## config.mk

```make
export PLATFORM = asap7
export DESIGN_NAME = branch_unit_flat
export DESIGN_NICKNAME = d
export VERILOG_FILES = /design/src/rtl/branch_unit_if.sv /design/src/rtl/branch_unit.sv /design/src/flat_wrapper.sv
export SDC_FILE = /design/constraint.sdc
export NUM_CORES = 1
export LEC_CHECK = 0
export BUFFER_PORTS_ARGS = -buffer_cell BUFx2_ASAP7_75t_R
export CAP_MARGIN = 10
export CORE_MARGIN = 1.5
export CORE_UTILIZATION = 40
export CORNER = TC
export CTS_BUF_LIST = BUFx8_ASAP7_75t_R
export CTS_CLUSTER_DIAMETER = 20
export CTS_CLUSTER_SIZE = 20
export DETAILED_ROUTE_END_ITERATION = 10
export GPL_ROUTABILITY_DRIVEN = 0
export PLACE_DENSITY_LB_ADDON = 0.15
export SLEW_MARGIN = 0
export SYNTH_ARGS = -nofsm -noshare
export SYNTH_HDL_FRONTEND = slang
export SYNTH_SLANG_ARGS = --single-unit
```

## constraint.sdc

```tcl
# times in ps, capacitances in fF
create_clock -name clk -period 300 [get_ports clk]
set_input_delay 60 -clock clk [delete_from_list [all_inputs] [get_ports clk]]
set_output_delay 60 -clock clk [all_outputs]
set_load 0.5 [all_outputs]
```

## src/rtl/branch_unit_if.sv

```systemverilog
// rtl/branch_unit_if.sv - request, shared-ALU and response signal bundle for branch_unit
//
// Purpose: groups the branch unit's request handshake, shared-ALU port and
// response handshake into one interface.
// Modports:
//   slave  - the branch unit: consumes requests and ALU returns, drives
//            req_ready, the ALU operands/control and the response payload.
//   master - the surrounding pipeline/ALU: drives requests, ALU returns and
//            resp_ready, observes everything else.
// Signals:
//   req_valid/req_ready      request handshake
//   funct3                   RV32 branch type
//   rs1, rs2, pc, imm        operands, branch PC, sign-extended offset
//   alu_a, alu_b, alu_ctrl   drive to the shared ALU (0 ADD, 1 SUB, 4 CMP)
//   alu_result, alu_flag     ALU return (bit0 zero, bit1 sign, bit2 cmp-equal)
//   resp_valid/resp_ready    response handshake
//   taken, target, illegal   response payload

interface branch_unit_if;
  logic        req_valid;
  logic        req_ready;
  logic [2:0]  funct3;
  logic [31:0] rs1;
  logic [31:0] rs2;
  logic [31:0] pc;
  logic [31:0] imm;
  logic [31:0] alu_a;
  logic [31:0] alu_b;
  logic [2:0]  alu_ctrl;
  logic [31:0] alu_result;
  logic [2:0]  alu_flag;
  logic        resp_valid;
  logic        resp_ready;
  logic        taken;
  logic [31:0] target;
  logic        illegal;

  modport slave (
    input  req_valid, funct3, rs1, rs2, pc, imm, alu_result, alu_flag, resp_ready,
    output req_ready, alu_a, alu_b, alu_ctrl, resp_valid, taken, target, illegal
  );

  modport master (
    output req_valid, funct3, rs1, rs2, pc, imm, alu_result, alu_flag, resp_ready,
    input  req_ready, alu_a, alu_b, alu_ctrl, resp_valid, taken, target, illegal
  );
endinterface

```

## src/rtl/branch_unit.sv

```systemverilog
// rtl/branch_unit.sv - RV32 conditional branch resolution using a shared ALU
//
// Purpose: accepts one branch request at a time, evaluates the condition on
// the shared ALU (CMP state), computes the target (TGT state) and presents
// taken/target/illegal until the response handshake.
// Ports:
//   clk    - single clock, rising edge
//   rst_n  - asynchronous assert, active-low reset
//   bu     - branch_unit_if.slave: request, shared-ALU and response signals
// Configuration:
//   BRANCH_UNIT_FAST_TARGET_EN - when defined, the target is formed by a local
//   pc+imm adder during CMP and the TGT state is skipped (2-cycle legal
//   latency). Undefined (default), the shared ALU computes the target in TGT
//   and the block contains no 32-bit adder of its own.

module branch_unit (
  input  logic         clk,
  input  logic         rst_n,
  branch_unit_if.slave bu
);

  localparam logic [1:0] IDLE = 2'd0;
  localparam logic [1:0] CMP  = 2'd1;
  localparam logic [1:0] TGT  = 2'd2;
  localparam logic [1:0] RESP = 2'd3;

  localparam logic [2:0] ALU_ADD = 3'd0;
  localparam logic [2:0] ALU_SUB = 3'd1;
  localparam logic [2:0] ALU_CMP = 3'd4;

  localparam logic [2:0] F3_BEQ  = 3'b000;
  localparam logic [2:0] F3_BNE  = 3'b001;
  localparam logic [2:0] F3_BLT  = 3'b100;
  localparam logic [2:0] F3_BGE  = 3'b101;
  localparam logic [2:0] F3_BLTU = 3'b110;
  localparam logic [2:0] F3_BGEU = 3'b111;

  logic [1:0]  state_q,      state_d;
  logic [31:0] rs1_q,        rs1_d;
  logic [31:0] rs2_q,        rs2_d;
  logic [31:0] pc_q,         pc_d;
  logic [31:0] imm_q,        imm_d;
  logic [2:0]  funct3_q,     funct3_d;
  logic        taken_q,      taken_d;
  logic [31:0] target_q,     target_d;
  logic        illegal_q,    illegal_d;
  logic        resp_valid_q, resp_valid_d;
`ifndef BRANCH_UNIT_FAST_TARGET_EN
  logic [31:0] diff_q,       diff_d;
  logic        eq_q,         eq_d;
`endif

  // Zero and sign flags are not needed: equality comes from the CMP flag and
  // the sign of the difference is read straight from the result word.
  logic unused_flags;
  assign unused_flags = ^bu.alu_flag[1:0];

  function automatic logic is_illegal(input logic [2:0] f3);
    return (f3 == 3'b010) || (f3 == 3'b011);
  endfunction

  // When the operand signs differ the subtraction can overflow, so the
  // comparison is decided by the operand MSBs instead of the difference.
  function automatic logic branch_taken(input logic [2:0]  f3,
                                        input logic [31:0] a,
                                        input logic [31:0] b,
                                        input logic [31:0] diff,
                                        input logic        eq);
    logic lt;
    logic ltu;
    logic res;
    lt  = (a[31] ^ b[31]) ? a[31] : diff[31];
    ltu = (a[31] ^ b[31]) ? b[31] : diff[31];
    case (f3)
      F3_BEQ:  res = eq;
      F3_BNE:  res = ~eq;
      F3_BLT:  res = lt;
      F3_BGE:  res = ~lt;
      F3_BLTU: res = ltu;
      F3_BGEU: res = ~ltu;
      default: res = 1'b0;
    endcase
    return res;
  endfunction

  always_comb begin
    state_d      = state_q;
    rs1_d        = rs1_q;
    rs2_d        = rs2_q;
    pc_d         = pc_q;
    imm_d        = imm_q;
    funct3_d     = funct3_q;
    taken_d      = taken_q;
    target_d     = target_q;
    illegal_d    = illegal_q;
    resp_valid_d = resp_valid_q;
`ifndef BRANCH_UNIT_FAST_TARGET_EN
    diff_d       = diff_q;
    eq_d         = eq_q;
`endif
    bu.alu_a     = 32'd0;
    bu.alu_b     = 32'd0;
    bu.alu_ctrl  = ALU_ADD;

    case (state_q)
      IDLE: begin
        if (bu.req_valid) begin
          rs1_d    = bu.rs1;
          rs2_d    = bu.rs2;
          pc_d     = bu.pc;
          imm_d    = bu.imm;
          funct3_d = bu.funct3;
          if (is_illegal(bu.funct3)) begin
            state_d      = RESP;
            taken_d      = 1'b0;
            target_d     = 32'd0;
            illegal_d    = 1'b1;
            resp_valid_d = 1'b1;
          end else begin
            state_d = CMP;
          end
        end
      end

      CMP: begin
        bu.alu_a    = rs1_q;
        bu.alu_b    = rs2_q;
        bu.alu_ctrl = ((funct3_q == F3_BEQ) || (funct3_q == F3_BNE)) ? ALU_CMP : ALU_SUB;
`ifdef BRANCH_UNIT_FAST_TARGET_EN
        taken_d      = branch_taken(funct3_q, rs1_q, rs2_q, bu.alu_result, bu.alu_flag[2]);
        target_d     = pc_q + imm_q;
        illegal_d    = 1'b0;
        resp_valid_d = 1'b1;
        state_d      = RESP;
`else
        diff_d  = bu.alu_result;
        eq_d    = bu.alu_flag[2];
        state_d = TGT;
`endif
      end

`ifndef BRANCH_UNIT_FAST_TARGET_EN
      TGT: begin
        bu.alu_a     = pc_q;
        bu.alu_b     = imm_q;
        bu.alu_ctrl  = ALU_ADD;
        taken_d      = branch_taken(funct3_q, rs1_q, rs2_q, diff_q, eq_q);
        target_d     = bu.alu_result;
        illegal_d    = 1'b0;
        resp_valid_d = 1'b1;
        state_d      = RESP;
      end
`endif

      RESP: begin
        // Payload is deliberately kept after the handshake; only valid drops.
        if (bu.resp_ready) begin
          resp_valid_d = 1'b0;
          state_d      = IDLE;
        end
      end

      default: begin
        state_d = IDLE;
      end
    endcase
  end

  always_ff @(posedge clk or negedge rst_n) begin
    if (!rst_n) begin
      state_q      <= IDLE;
      rs1_q        <= 32'd0;
      rs2_q        <= 32'd0;
      pc_q         <= 32'd0;
      imm_q        <= 32'd0;
      funct3_q     <= 3'd0;
      taken_q      <= 1'b0;
      target_q     <= 32'd0;
      illegal_q    <= 1'b0;
      resp_valid_q <= 1'b0;
`ifndef BRANCH_UNIT_FAST_TARGET_EN
      diff_q       <= 32'd0;
      eq_q         <= 1'b0;
`endif
    end else begin
      state_q      <= state_d;
      rs1_q        <= rs1_d;
      rs2_q        <= rs2_d;
      pc_q         <= pc_d;
      imm_q        <= imm_d;
      funct3_q     <= funct3_d;
      taken_q      <= taken_d;
      target_q     <= target_d;
      illegal_q    <= illegal_d;
      resp_valid_q <= resp_valid_d;
`ifndef BRANCH_UNIT_FAST_TARGET_EN
      diff_q       <= diff_d;
      eq_q         <= eq_d;
`endif
    end
  end

  assign bu.req_ready  = (state_q == IDLE);
  assign bu.resp_valid = resp_valid_q;
  assign bu.taken      = taken_q;
  assign bu.target     = target_q;
  assign bu.illegal    = illegal_q;

endmodule

```

## src/flat_wrapper.sv

```systemverilog
// flat-port wrapper written by rule: the top's interface ports become plain ports
module branch_unit_flat 
  (clk, rst_n, bu_req_valid, bu_funct3, bu_rs1, bu_rs2, bu_pc, bu_imm, bu_alu_result, bu_alu_flag, bu_resp_ready, bu_req_ready, bu_alu_a, bu_alu_b, bu_alu_ctrl, bu_resp_valid, bu_taken, bu_target, bu_illegal);
  branch_unit_if bu_i ();
  input  logic clk;
  input  logic rst_n;
  input wire logic [$bits(bu_i.req_valid)-1:0] bu_req_valid;
  input wire logic [$bits(bu_i.funct3)-1:0] bu_funct3;
  input wire logic [$bits(bu_i.rs1)-1:0] bu_rs1;
  input wire logic [$bits(bu_i.rs2)-1:0] bu_rs2;
  input wire logic [$bits(bu_i.pc)-1:0] bu_pc;
  input wire logic [$bits(bu_i.imm)-1:0] bu_imm;
  input wire logic [$bits(bu_i.alu_result)-1:0] bu_alu_result;
  input wire logic [$bits(bu_i.alu_flag)-1:0] bu_alu_flag;
  input wire logic [$bits(bu_i.resp_ready)-1:0] bu_resp_ready;
  output wire logic [$bits(bu_i.req_ready)-1:0] bu_req_ready;
  output wire logic [$bits(bu_i.alu_a)-1:0] bu_alu_a;
  output wire logic [$bits(bu_i.alu_b)-1:0] bu_alu_b;
  output wire logic [$bits(bu_i.alu_ctrl)-1:0] bu_alu_ctrl;
  output wire logic [$bits(bu_i.resp_valid)-1:0] bu_resp_valid;
  output wire logic [$bits(bu_i.taken)-1:0] bu_taken;
  output wire logic [$bits(bu_i.target)-1:0] bu_target;
  output wire logic [$bits(bu_i.illegal)-1:0] bu_illegal;
  assign bu_i.req_valid = bu_req_valid;
  assign bu_i.funct3 = bu_funct3;
  assign bu_i.rs1 = bu_rs1;
  assign bu_i.rs2 = bu_rs2;
  assign bu_i.pc = bu_pc;
  assign bu_i.imm = bu_imm;
  assign bu_i.alu_result = bu_alu_result;
  assign bu_i.alu_flag = bu_alu_flag;
  assign bu_i.resp_ready = bu_resp_ready;
  assign bu_req_ready = bu_i.req_ready;
  assign bu_alu_a = bu_i.alu_a;
  assign bu_alu_b = bu_i.alu_b;
  assign bu_alu_ctrl = bu_i.alu_ctrl;
  assign bu_resp_valid = bu_i.resp_valid;
  assign bu_taken = bu_i.taken;
  assign bu_target = bu_i.target;
  assign bu_illegal = bu_i.illegal;
  branch_unit u_core (.clk(clk), .rst_n(rst_n), .bu(bu_i));
endmodule
```

==> Implementation_results.wiki, run 1 <==
{| class="wikitable"
! Metric !! Value
|-
| Number of failing setup endpoints in the final timing report || 65
|-
| Number of placement rows || 62
|-
| Final Hold Slack || 13.27 ps
|-
| Max Clock Freq || 3053 MHz
|-
| Util after Layout || 53.86%
|-
| Standby leakage power || 106.1 nW
|-
| Max incr delay on CP || 69 ps
|-
| Deepest clock path buffer count || 2
|-
| Wire length per cell after detailed routing || 2.230 um
|-
| Max transition margin || 65.48%
|-
| Share of Yosys cell area claimed by the top area cell type || 56.54%
|-
| Clock Sinks || 170
|-
| Number of buffers added on ports || 269
|-
| DRT antenna net count || 0
|-
| Cell with the most instances after synthesis || DFFASRHQNx1
|-
| Setup skew after layout || 4.192 ps
|-
| Leading cell types by count after synthesis || 170 x DFFASRHQNx1, 129 x NOR2x1, 100 x AO21x2
|-
| Gate Count Post-Synth || 662
|-
| Cell at the root of the clock tree || BUFx8
|-
| M4 routed WL || 336 um
|-
| Starting DRT DRC Count || 217
|-
| Multi-input logic area || 41.04 sq um
|-
| Area contributors post-synth || DFFASRHQNx1 57%, NOR2x1 9.9%, AO21x2 9.0%
|-
| Cell area after synthesis || 114.0 sq um
|-
| Largest delay share family, worst path || buffers and inverters
|-
| Final setup TNS || -1530 ps
|-
| Per-cell via count in the routed design || 6.671
|-
| Critical-path top delay cell || DFFASRHQNx1
|-
| Failing checks || negative setup slack
|-
| Final max-slew violation count || 0
|-
| Post-Route WL || 2.790 mm
|-
| Transition time of the tightest slew-check pin || 110.5 ps
|-
| Max cap viols || 0
|-
| Remaining Overflow, GRT || 0
|-
| TritonCTS clock tree || built
|-
| Category of the critical setup timing path || register to primary output
|-
| # nets final || 1,285
|-
| Worst hold path type || input port to asynchronous set/reset pin
|-
| Status || complete, but fails checks
|-
| Power density relative to cell area || 24,240 nW/um^2
|-
| Count of inserted antenna diode cells || 0
|-
| Storage cell area || 64.44 sq um
|-
| Die area || 395.2 sq um
|-
| Kind of start point of the critical path || register
|-
| Number of distinct library cells after synthesis || 26
|-
| Post-synthesis sequential area ratio || 56.54%
|-
| Share of post-route cells with drive strength above 1 || 41.44%
|-
| Post-route M2 wirelength || 1.024 mm
|-
| Total M3 wirelength after detailed routing || 1.207 mm
|-
| Final hold vios || 0
|-
| Endpoint class of the critical path || primary output
|-
| Top FF cell, synth || DFFASRHQNx1
|-
| Maximum resistive drop on vdd || 6.783 mV
|-
| Critical Path Fanout Max || 9
|-
| Number of ports placed on the die boundary || 273
|-
| RSZ-0062 raised after global routing || true
|-
| Arrival time reported for the critical path endpoint || 268 ps
|-
| Core area || 282.0 sq um
|-
| Final Worst Setup Slack || -27.52 ps
|-
| Global routing usage summed across all routing layers || 8.424%
|-
| Synthesized-area fraction occupied by adder cells || 0.2303%
|-
| CP required || 240 ps
|-
| Total number of H-tree levels || 4
|-
| CTS buffer count || 17
|-
| Number of global-route vias before repair || 7,717
|-
| Pre-antenna DRT Iters || 4
|-
| DRC violations left || 0
|-
| Vias || 8,345
|-
| Vert. Die Dim || 19.88 um
|-
| Yosys warning total || 1
|-
| Power, Total || 0.003682 W
|-
| Syn_area_per_cell || 0.1722 sq um
|-
| Main combinational cell family by area after synthesis || compound AO/OA/AOI/OAI gates
|-
| Final period util || 109.2%
|-
| Pin count of the biggest net entering global routing || 56
|-
| Fillers || 1,494
|-
| Share of synthesized cell area in and, or, nand and nor gates || 11.39%
|-
| Syn-to-layout area delta || 33.29%
|-
| Xor and xnor fraction of the mapped netlist area || 0.4222%
|-
| Wire length of the first global-routing pass || 4.177 mm
|-
| Clock slew seen by the registers of the worst setup and hold paths || 18 ps
|-
| Hold buffer count at CTS || 0
|-
| Initial Util || 40.41%
|-
| Most area-hungry cell type in the Yosys netlist || DFFASRHQNx1
|-
| Post-DP HPWL || 1.977 mm
|-
| Synthesis-stage register bit count || 170
|-
| Worst path bufs/invs || 4
|-
| Skew-Pair Late Insertion Delay || 64 ps
|-
| Compound-cell area share of the yosys netlist || 23.81%
|-
| Die Span X || 19.88 um
|-
| Proportion of synthesized flip-flops having asynchronous set or reset || 100.0%
|-
| Cells along the critical path || BUFx6f, NAND2x2, BUFx12f, BUFx10, OAI22x1, BUFx2
|-
| Final Critical Period || 327.5 ps
|}
-- kinds of logic after synthesis --
kind of cell             after synthesis
AO/OA/AOI/OAI                        238
flip-flops                           170
AND/OR/NAND/NOR                      148
buffers and inverters                 99
XOR/XNOR                               3
adder cells (fa/ha/maj)                2
other                                  2
-- layout make-up --
class / instances / share of cell area (%)
flip-flops and latches: 170 / 42.42
multi-input cells: 391 / 27.02
repair buffers: 321 / 19.36
tie cells: 171 / 4.924
well taps: 124 / 2.380
clock buffers: 17 / 1.958
inverters: 43 / 1.248
clock inverters: 14 / 0.6910
-- metal layers --
| layer | up-vias | global-route usage, % |
|---|---|---|
| M7 | - | 0 |
| M5 | 2 | 4.051 |
| M2 | 4602 | 18.99 |
| M6 | 0 | 0 |
| M1 | 3011 | - |
| M3 | 559 | 14.81 |
| M4 | 171 | 4.180 |
-- worst paths after layout --
path / depth (start not counted) / slack, ps / end / start
min in group clk: 2 / 14 / u_core.rs1_q[2] / bu_rs1[2]
max reg2reg: 6 / 8 / u_core.pc_q[26] / u_core.state_q[0]
min reg2reg: 2 / 67 / u_core.bu.target[3] / u_core.bu.target[3]
min: 1 / 13 / u_core.imm_q[10] / rst_n
max: 6 / -28 / bu_alu_b[11] / u_core.state_q[0]
max in group asynchronous: 2 / 190 / u_core.bu.target[19] / rst_n
-- layout by cell type (no fill, tap or decap), types with 3 or more instances in the layout --
cell and n:
AO21x2 100, BUFx16f 6, NOR2x1 128, AND3x1 3, DFFASRHQNx1 170, AO32x1 32
BUFx2 210, TIEHIx1 170, OR3x1 3, BUFx8 17, INVx1 46, BUFx6f 15
INVx4 4, OA21x2 3, BUFx10 4, OAI22x1 64, BUFx3 76, AND2x2 6
BUFx12f 5, AO21x1 35
-- registers in the layout, summed over array words and instances (netlist names) --
register,cells
u_core.imm_q,32
u_core.bu.target,32
u_core.bu.taken,1
u_core.state_q,2
u_core.bu.resp_valid,1
u_core.rs2_q,32
u_core.eq_q,1
u_core.funct3_q,3
u_core.pc_q,32
u_core.bu.illegal,1
u_core.diff_q,1
u_core.rs1_q,32
-- where the power goes --
part | leakage, nW | internal, W | switching, W
clock | 5.18 | 0.000210 | 0.000245
combinational | 71.5 | 0.00106 | 0.000740
sequential | 29.3 | 0.00115 | 0.000273
-- per-stage QoR --
| step | cell area [sq um] | setup slack (ps) | cells |
|---|---|---|---|
| after floorplan | 121.4 | 32.26 | 831 |
| after global placement | 142.3 | 15.00 | 1199 |
| after detailed placement | 142.3 | 15.89 | 1199 |
| after CTS | 150.7 | -28.88 | 1246 |
| after global routing | 151.9 | -39.66 | 1251 |
| final | 151.9 | -27.52 | 1251 |
-- timing repair --
item,in CTS,in global routing
setup buffers,7,4
pin swaps,17,6
resized for setup,75,14
gates cloned,9,2
endpoints found under the setup margin,65,105
No activity file was read; power rests on OpenSTA's default activity.
==> inputs of run 2 (changes only) <==
Settings changed: CORE_MARGIN 1.5 to unset, RECOVER_POWER set to 25.
Clock period 300 ps to 330 ps, I/O delays scaled along.
==> run 2 against run 1 <==
Against the previous run:
- the flow still finishes with violations (negative setup slack)
- die area fell by 9.8%
- power shrank 15%
- sequential cell count is the same
- clock power decreased by 10%
- critical path type unchanged
- critical endpoint is now bu_alu_b[23]
- largest cell class unchanged
- largest power group unchanged
==> Implementation_results.wiki, run 2 (synthesized netlist as in run 1, its figures left out) <==
{| class="wikitable"
! Metric !! Value
|-
| Combinational share of power || 45.4% (was 48.9%)
|-
| Cell at the root of the clock tree || BUFx8 (unchanged)
|-
| Post-Route WL || 2.579 mm (was 2.790 mm)
|-
| Standby leakage power || 93.34 nW (was 106.1 nW)
|-
| Number of buffers added on ports || 269 (unchanged)
|-
| Die area || 356.4 sq um (was 395.2 sq um)
|-
| Initial Util || 40.41% (unchanged)
|-
| Hold buffer count at CTS || 0 (unchanged)
|-
| Critical register-to-register path startpoint || u_core.state_q[1] (was u_core.state_q[0])
|-
| Wire length per cell after detailed routing || 2.105 um (was 2.230 um)
|-
| Clock Sinks || 170 (unchanged)
|-
| Endpoint class of the critical path || primary output (unchanged)
|-
| Most common cell after layout, fill and taps aside || BUFx2 (unchanged)
|-
| Max transition margin || 19.52% (was 65.48%)
|-
| Post-DP HPWL || 1.807 mm (was 1.977 mm)
|-
| M4 routed WL || 286 um (was 336 um)
|-
| Int Pwr || 0.002036 W (was 0.002424 W)
|-
| DRT antenna net count || 0 (unchanged)
|-
| Remaining Overflow, GRT || 0 (unchanged)
|-
| Pin count of the biggest net entering global routing || 65 (was 56)
|-
| Die Span X || 18.88 um (was 19.88 um)
|-
| Final Hold Slack || 19.24 ps (was 13.27 ps)
|-
| Category of the critical setup timing path || register to primary output (unchanged)
|-
| P_sw || 0.001087 W (was 0.001258 W)
|-
| Number of ports placed on the die boundary || 273 (unchanged)
|-
| Number of failing setup endpoints in the final timing report || 61 (was 65)
|-
| Cell area after placement || 140.9 sq um (was 142.3 sq um)
|-
| Hold Path Origin || bu_imm[30]
|-
| Design area || 145.9 sq um (was 151.9 sq um)
|-
| Power density relative to cell area || 21,400 nW/um^2 (was 24,240 nW/um^2)
|-
| Skew-Pair Late Insertion Delay || 64 ps (about the same)
|-
| Max cap viols || 0 (unchanged)
|-
| DRC violations left || 0 (unchanged)
|-
| Final max-slew violation count || 0 (unchanged)
|-
| Starting DRT DRC Count || 213 (was 217)
|-
| Arrival time reported for the critical path endpoint || 274 ps (was 268 ps)
|-
| Critical Path Fanout Max || 22 (was 9)
|-
| RSZ-0062 raised after global routing || true (unchanged)
|-
| Final Critical Period || 340.1 ps
|-
| CTS buffer count || 17 (unchanged)
|-
| Syn-to-layout area delta || 28.03% (was 33.29%)
|-
| Per-cell via count in the routed design || 6.572 (was 6.671)
|-
| Most frequent cells in the layout || 253 x BUFx2, 170 x DFFASRHQNx1, 170 x TIEHIx1 (was 210 x BUFx2, 170 x DFFASRHQNx1, 170 x TIEHIx1)
|-
| TritonCTS clock tree || built (unchanged)
|-
| Util after Layout || 51.74% (was 53.86%)
|-
| Global routing usage summed across all routing layers || 8.737% (was 8.424%)
|-
| CP required || 264 ps (was 240 ps)
|-
| Wire length of the first global-routing pass || 3.984 mm (was 4.177 mm)
|-
| Max Clock Freq || 2940 MHz
|-
| Share of post-route cells with drive strength above 1 || 40.05% (was 41.44%)
|-
| Total number of H-tree levels || 4 (unchanged)
|-
| Start point of the critical path || u_core.state_q[0] (unchanged)
|-
| Number of placement rows || 62 (unchanged)
|-
| Status || complete, but fails checks (unchanged)
|-
| Pre-antenna DRT Iters || 4 (unchanged)
|-
| Transition time of the tightest slew-check pin || 257.5 ps (was 110.5 ps)
|-
| Failing checks || negative setup slack (unchanged)
|-
| Vias || 8,051 (was 8,345)
|-
| Deepest clock path buffer count || 2 (unchanged)
|-
| Final period util || 103.1%
|-
| Post-route M2 wirelength || 972 um (was 1.024 mm)
|-
| Final hold vios || 0 (unchanged)
|-
| Final setup TNS || -299.8 ps (was -1530 ps)
|-
| Clock slew seen by the registers of the worst setup and hold paths || 20 ps (was 18 ps)
|-
| Count of inserted antenna diode cells || 0 (unchanged)
|-
| Maximum resistive drop on vdd || 5.953 mV (was 6.783 mV)
|-
| Net Sw Frac || 34.80% (was 34.18%)
|-
| Number of global-route vias before repair || 7,611 (was 7,717)
|-
| Portion of total power attributed to the clock network || 13.1% (was 12.4%)
|-
| Total M3 wirelength after detailed routing || 1.148 mm (was 1.207 mm)
|-
| Final Worst Setup Slack || -10.14 ps (was -27.52 ps)
|-
| Worst hold path type || input port to register (was input port to asynchronous set/reset pin)
|-
| # nets final || 1,262 (was 1,285)
|-
| Sequential share of power || 41.5% (was 38.8%)
|-
| Vert. Die Dim || 18.88 um (was 19.88 um)
|-
| Setup skew after layout || 4.130 ps (was 4.192 ps)
|-
| Core area || 282.0 sq um (unchanged)
|-
| Kind of start point of the critical path || register (unchanged)
|}
-- run 2: metrics by stage --
stage | setup WS, ps | power, W | cells
2_1_floorplan | 56.26 | 0.002346 | 831
3_3_place_gp | 32.75 | 0.002674 | 1192
3_5_place_dp | 34.36 | 0.002683 | 1192
4_1_cts | -6.636 | 0.003133 | 1223
5_1_grt | -22.15 | 0.003246 | 1225
6_report | -10.14 | 0.003123 | 1225
-- run 2: what timing repair did --
| item | in CTS | in global routing |
|---|---|---|
| endpoints found under the hold margin | 0 | 0 |
| gates cloned | 1 | 1 |
| setup buffers | 2 | 1 |
| endpoints found under the setup margin | 65 | 66 |
| pin swaps | 16 | 1 |
| resized for setup | 34 | 7 |
-- run 2: per-layer routing --
| metal | part of all wire, % | track usage (%) |
|---|---|---|
| M4 | 11 | 4.479 |
| M7 | 0 | 0 |
| M5 | 6.6 | 4.069 |
| M6 | 0 | 0 |
| M3 | 45 | 15.81 |
| M2 | 38 | 19.16 |
-- run 2: final timing paths --
kind                                   endpoint  slack, ps  cells after the start
setup reg to reg           u_core.bu.target[30]         51                      5
min in group asynchronous      u_core.rs2_q[12]         33                      1
hold / removal                 u_core.imm_q[30]         19                      2
setup / recovery                   bu_alu_b[23]        -10                      6
max in group asynchronous  u_core.bu.target[13]        145                      2
hold reg to reg            u_core.bu.target[26]         67                      2
-- run 2: worst max-delay path, stage by stage (launching register included) --
cell	delay [ps]
DFFASRHQNx1	69
BUFx3	29
INVx3	10
NAND2x2	15
BUFx10	33
OAI22x1	22
BUFx2	22
-- run 2: area by class of cell --
cell class | count | area [sq um]
clock buffer | 18 | 3.149
clock inverter | 10 | 0.6853
fill | 1530 | 136.1
inverter | 43 | 1.910
multi-input combinational | 391 | 40.91
sequential | 170 | 64.44
tap | 124 | 3.616
tie | 171 | 7.480
timing repair buffer | 298 | 23.72
-- run 2: power by group through the flow --
stage                     Clock (W)  Sequential, W  Combinational (W)
after floorplan                   0        0.00129            0.00106
after global placement            0        0.00131            0.00136
after detailed placement          0        0.00131            0.00137
after CTS                  0.000417        0.00130            0.00142
after global routing       0.000435        0.00132            0.00149
final                      0.000409        0.00130            0.00142
==> inputs of run 3 (changes only) <==
Settings changed: TNS_END_PERCENT set to 50.
==> run 3 against run 2 <==
Against the previous run:
- the flow still finishes with violations (negative setup slack)
- clock-buffer cell count stayed put
- register-to-register slack hardly changed
- maximum frequency is 0.90% lower
- sequential power hardly changed
- combinational power rose by 6%
- first-iteration DRC count down 13%
- wire length increased by 2.7%
- clock power hardly changed
- via count rose by 1.7%
- power increased by 2.8%
- die area unchanged
- design area rose by 1.5%
- critical path type unchanged
- largest power group unchanged
==> Implementation_results.wiki, run 3 (synthesized netlist as in run 1, its figures left out) <==
{| class="wikitable"
! Metric !! Value
|-
| Cell at the root of the clock tree || BUFx8 (unchanged)
|-
| Critical register-to-register path startpoint || u_core.state_q[1] (unchanged)
|-
| Post-DP HPWL || 1.807 mm (unchanged)
|-
| Deepest clock path buffer count || 2 (unchanged)
|-
| Number of global-route vias before repair || 7,608 (was 7,611)
|-
| Worst flop-to-flop path endpoint || u_core.bu.target[30] (unchanged)
|-
| Power density relative to cell area || 21,690 nW/um^2 (was 21,400 nW/um^2)
|-
| Final Hold Slack || 19.22 ps (was 19.24 ps)
|-
| Clock slew seen by the registers of the worst setup and hold paths || 20 ps (about the same)
|-
| Vert. Die Dim || 18.88 um (unchanged)
|-
| Pre-antenna DRT Iters || 5 (was 4)
|-
| Endpoint of the worst hold-timing path || u_core.imm_q[30] (unchanged)
|-
| Count of inserted antenna diode cells || 0 (unchanged)
|-
| Number of buffers added on ports || 269 (unchanged)
|-
| Final Critical Period || 343.2 ps (was 340.1 ps)
|-
| Syn-to-layout area delta || 29.93% (was 28.03%)
|-
| Die Span X || 18.88 um (unchanged)
|-
| Hold Path Origin || bu_imm[30] (unchanged)
|-
| Max Clock Freq || 2914 MHz (was 2940 MHz)
|-
| Global routing usage summed across all routing layers || 8.735% (was 8.737%)
|-
| Category of the critical setup timing path || register to primary output (unchanged)
|-
| Arrival time reported for the critical path endpoint || 277 ps (was 274 ps)
|-
| Hold path depth || 2 (unchanged)
|-
| TritonCTS clock tree || built (unchanged)
|-
| Max cap viols || 0 (unchanged)
|-
| # nets final || 1,271 (was 1,262)
|-
| Register-to-register setup slack || 50 ps (was 51 ps)
|-
| Final hold vios || 0 (unchanged)
|-
| Starting DRT DRC Count || 186 (was 213)
|-
| Depth of the worst register-to-register path || 5 (unchanged)
|-
| Maximum resistive drop on vdd || 6.011 mV (was 5.953 mV)
|-
| Worst hold path type || input port to register (unchanged)
|-
| Initial Util || 40.41% (unchanged)
|-
| Number of ports placed on the die boundary || 273 (unchanged)
|-
| Status || complete, but fails checks (unchanged)
|-
| Die area || 356.4 sq um (unchanged)
|-
| Kind of start point of the critical path || register (unchanged)
|-
| Final max-slew violation count || 0 (unchanged)
|-
| CTS buffer count || 17 (unchanged)
|-
| Remaining Overflow, GRT || 0 (unchanged)
|-
| CP required || 264 ps (about the same)
|-
| Per-cell via count in the routed design || 6.633 (was 6.572)
|-
| Final Worst Setup Slack || -13.22 ps (was -10.14 ps)
|-
| Standby leakage power || 98.54 nW (was 93.34 nW)
|-
| Number of placement rows || 62 (unchanged)
|-
| Clock Sinks || 170 (unchanged)
|-
| Pin count of the biggest net entering global routing || 65 (unchanged)
|-
| Post-Route WL || 2.649 mm (was 2.579 mm)
|-
| DRT antenna net count || 0 (unchanged)
|-
| Total number of H-tree levels || 4 (unchanged)
|-
| Final period util || 104.0% (was 103.1%)
|-
| Wire length of the first global-routing pass || 3.983 mm (was 3.984 mm)
|-
| Endpoint class of the critical path || primary output (unchanged)
|-
| Failing checks || negative setup slack (unchanged)
|-
| Transition time of the tightest slew-check pin || 257.9 ps (was 257.5 ps)
|-
| Worst setup slack after placement || 34.36 ps (unchanged)
|-
| Wire length per cell after detailed routing || 2.147 um (was 2.105 um)
|-
| Most common cell after layout, fill and taps aside || BUFx2 (unchanged)
|-
| Skew-Pair Late Insertion Delay || 64 ps (about the same)
|-
| Number of failing setup endpoints in the final timing report || 65 (was 61)
|-
| DRC violations left || 0 (unchanged)
|-
| Setup skew after layout || 4.515 ps (was 4.130 ps)
|-
| Critical Path Fanout Max || 6 (was 22)
|-
| Max transition margin || 19.40% (was 19.52%)
|-
| Core area || 282.0 sq um (unchanged)
|-
| Vias || 8,185 (was 8,051)
|-
| Share of post-route cells with drive strength above 1 || 40.54% (was 40.05%)
|-
| Most frequent cells in the layout || 222 x BUFx2, 170 x DFFASRHQNx1, 170 x TIEHIx1 (was 253 x BUFx2, 170 x DFFASRHQNx1, 170 x TIEHIx1)
|-
| RSZ-0062 raised after global routing || true (unchanged)
|}
## run 3: per-layer routing
layer  up-vias  track usage (%)  routed length (um)  part of all wire [%]
M7           -                0                   0                     0
M5           2            4.069                 173                   6.5
M1        2980                -                   -                     -
M3         550            15.82                1195                    45
M2        4480            19.14                 982                    37
M4         173            4.479                 298                    11
M6           0                0                   0                     0
## run 3: where the power goes
group / total, W / leakage [nW] / internal [W] / switching (W)
logic: 0.00150 / 64.2 / 0.000858 / 0.000646
clock network: 0.000410 / 4.99 / 0.000195 / 0.000215
registers: 0.00130 / 29.3 / 0.00105 / 0.000247
total: 0.00321 / 98.5 / 0.00210 / 0.00111
## run 3: cell type report
type / instances / area (sq um)
Clock buffer: 18 / 3.149
Clock inverter: 10 / 0.6853
Fill cell: 1521 / 133.9
Inverter: 43 / 1.910
Multi-Input combinational cell: 391 / 40.91
Sequential cell: 170 / 64.44
Tap cell: 124 / 3.616
Tie cell: 171 / 7.480
Timing Repair Buffer: 307 / 25.89
## run 3: worst max-delay path by stage
stage | start | endpoint | depth (start not counted)
floorplan | u_core.state_q[0] | bu_alu_a[21] | 5
global route | u_core.state_q[0] | bu_alu_a[2] | 7
finish | u_core.state_q[0] | bu_alu_a[21] | 7
CTS | u_core.state_q[1] | bu_alu_b[5] | 5
global placement | u_core.state_q[0] | bu_alu_b[5] | 5
detailed placement | u_core.state_q[0] | bu_alu_b[5] | 5
## run 3: per-stage QoR
step           total power [W]  instances  TNS [ps]  utilization (%)  instance area (sq um)
2_1_floorplan         0.002346        831         0                -                  121.4
4_1_cts               0.003135       1223    -222.2            51.69                  145.8
6_report              0.003211       1234    -669.0            52.51                  148.1
5_1_grt               0.003334       1234     -1393            52.51                  148.1
3_3_place_gp          0.002674       1192         0            49.95                  140.9
3_5_place_dp          0.002683       1192         0            49.95                  140.9
## run 3: worst max-delay path, stage by stage, from the launching register on
cell and delay [ps]:
DFFASRHQNx1 69, BUFx3 29, INVx3 10, NAND2x2 16, BUFx6f 24, BUFx16f 21
OAI22x1 18, BUFx3 21
## run 3: timing repair
| action | in CTS | in global routing |
|---|---|---|
| setup buffers | 2 | 6 |
| cloned | 1 | 5 |
| endpoints found under the setup margin | 65 | 66 |
| pin swaps | 18 | 5 |
| hold buffers | 0 | 0 |
| gates resized for setup | 36 | 51 |
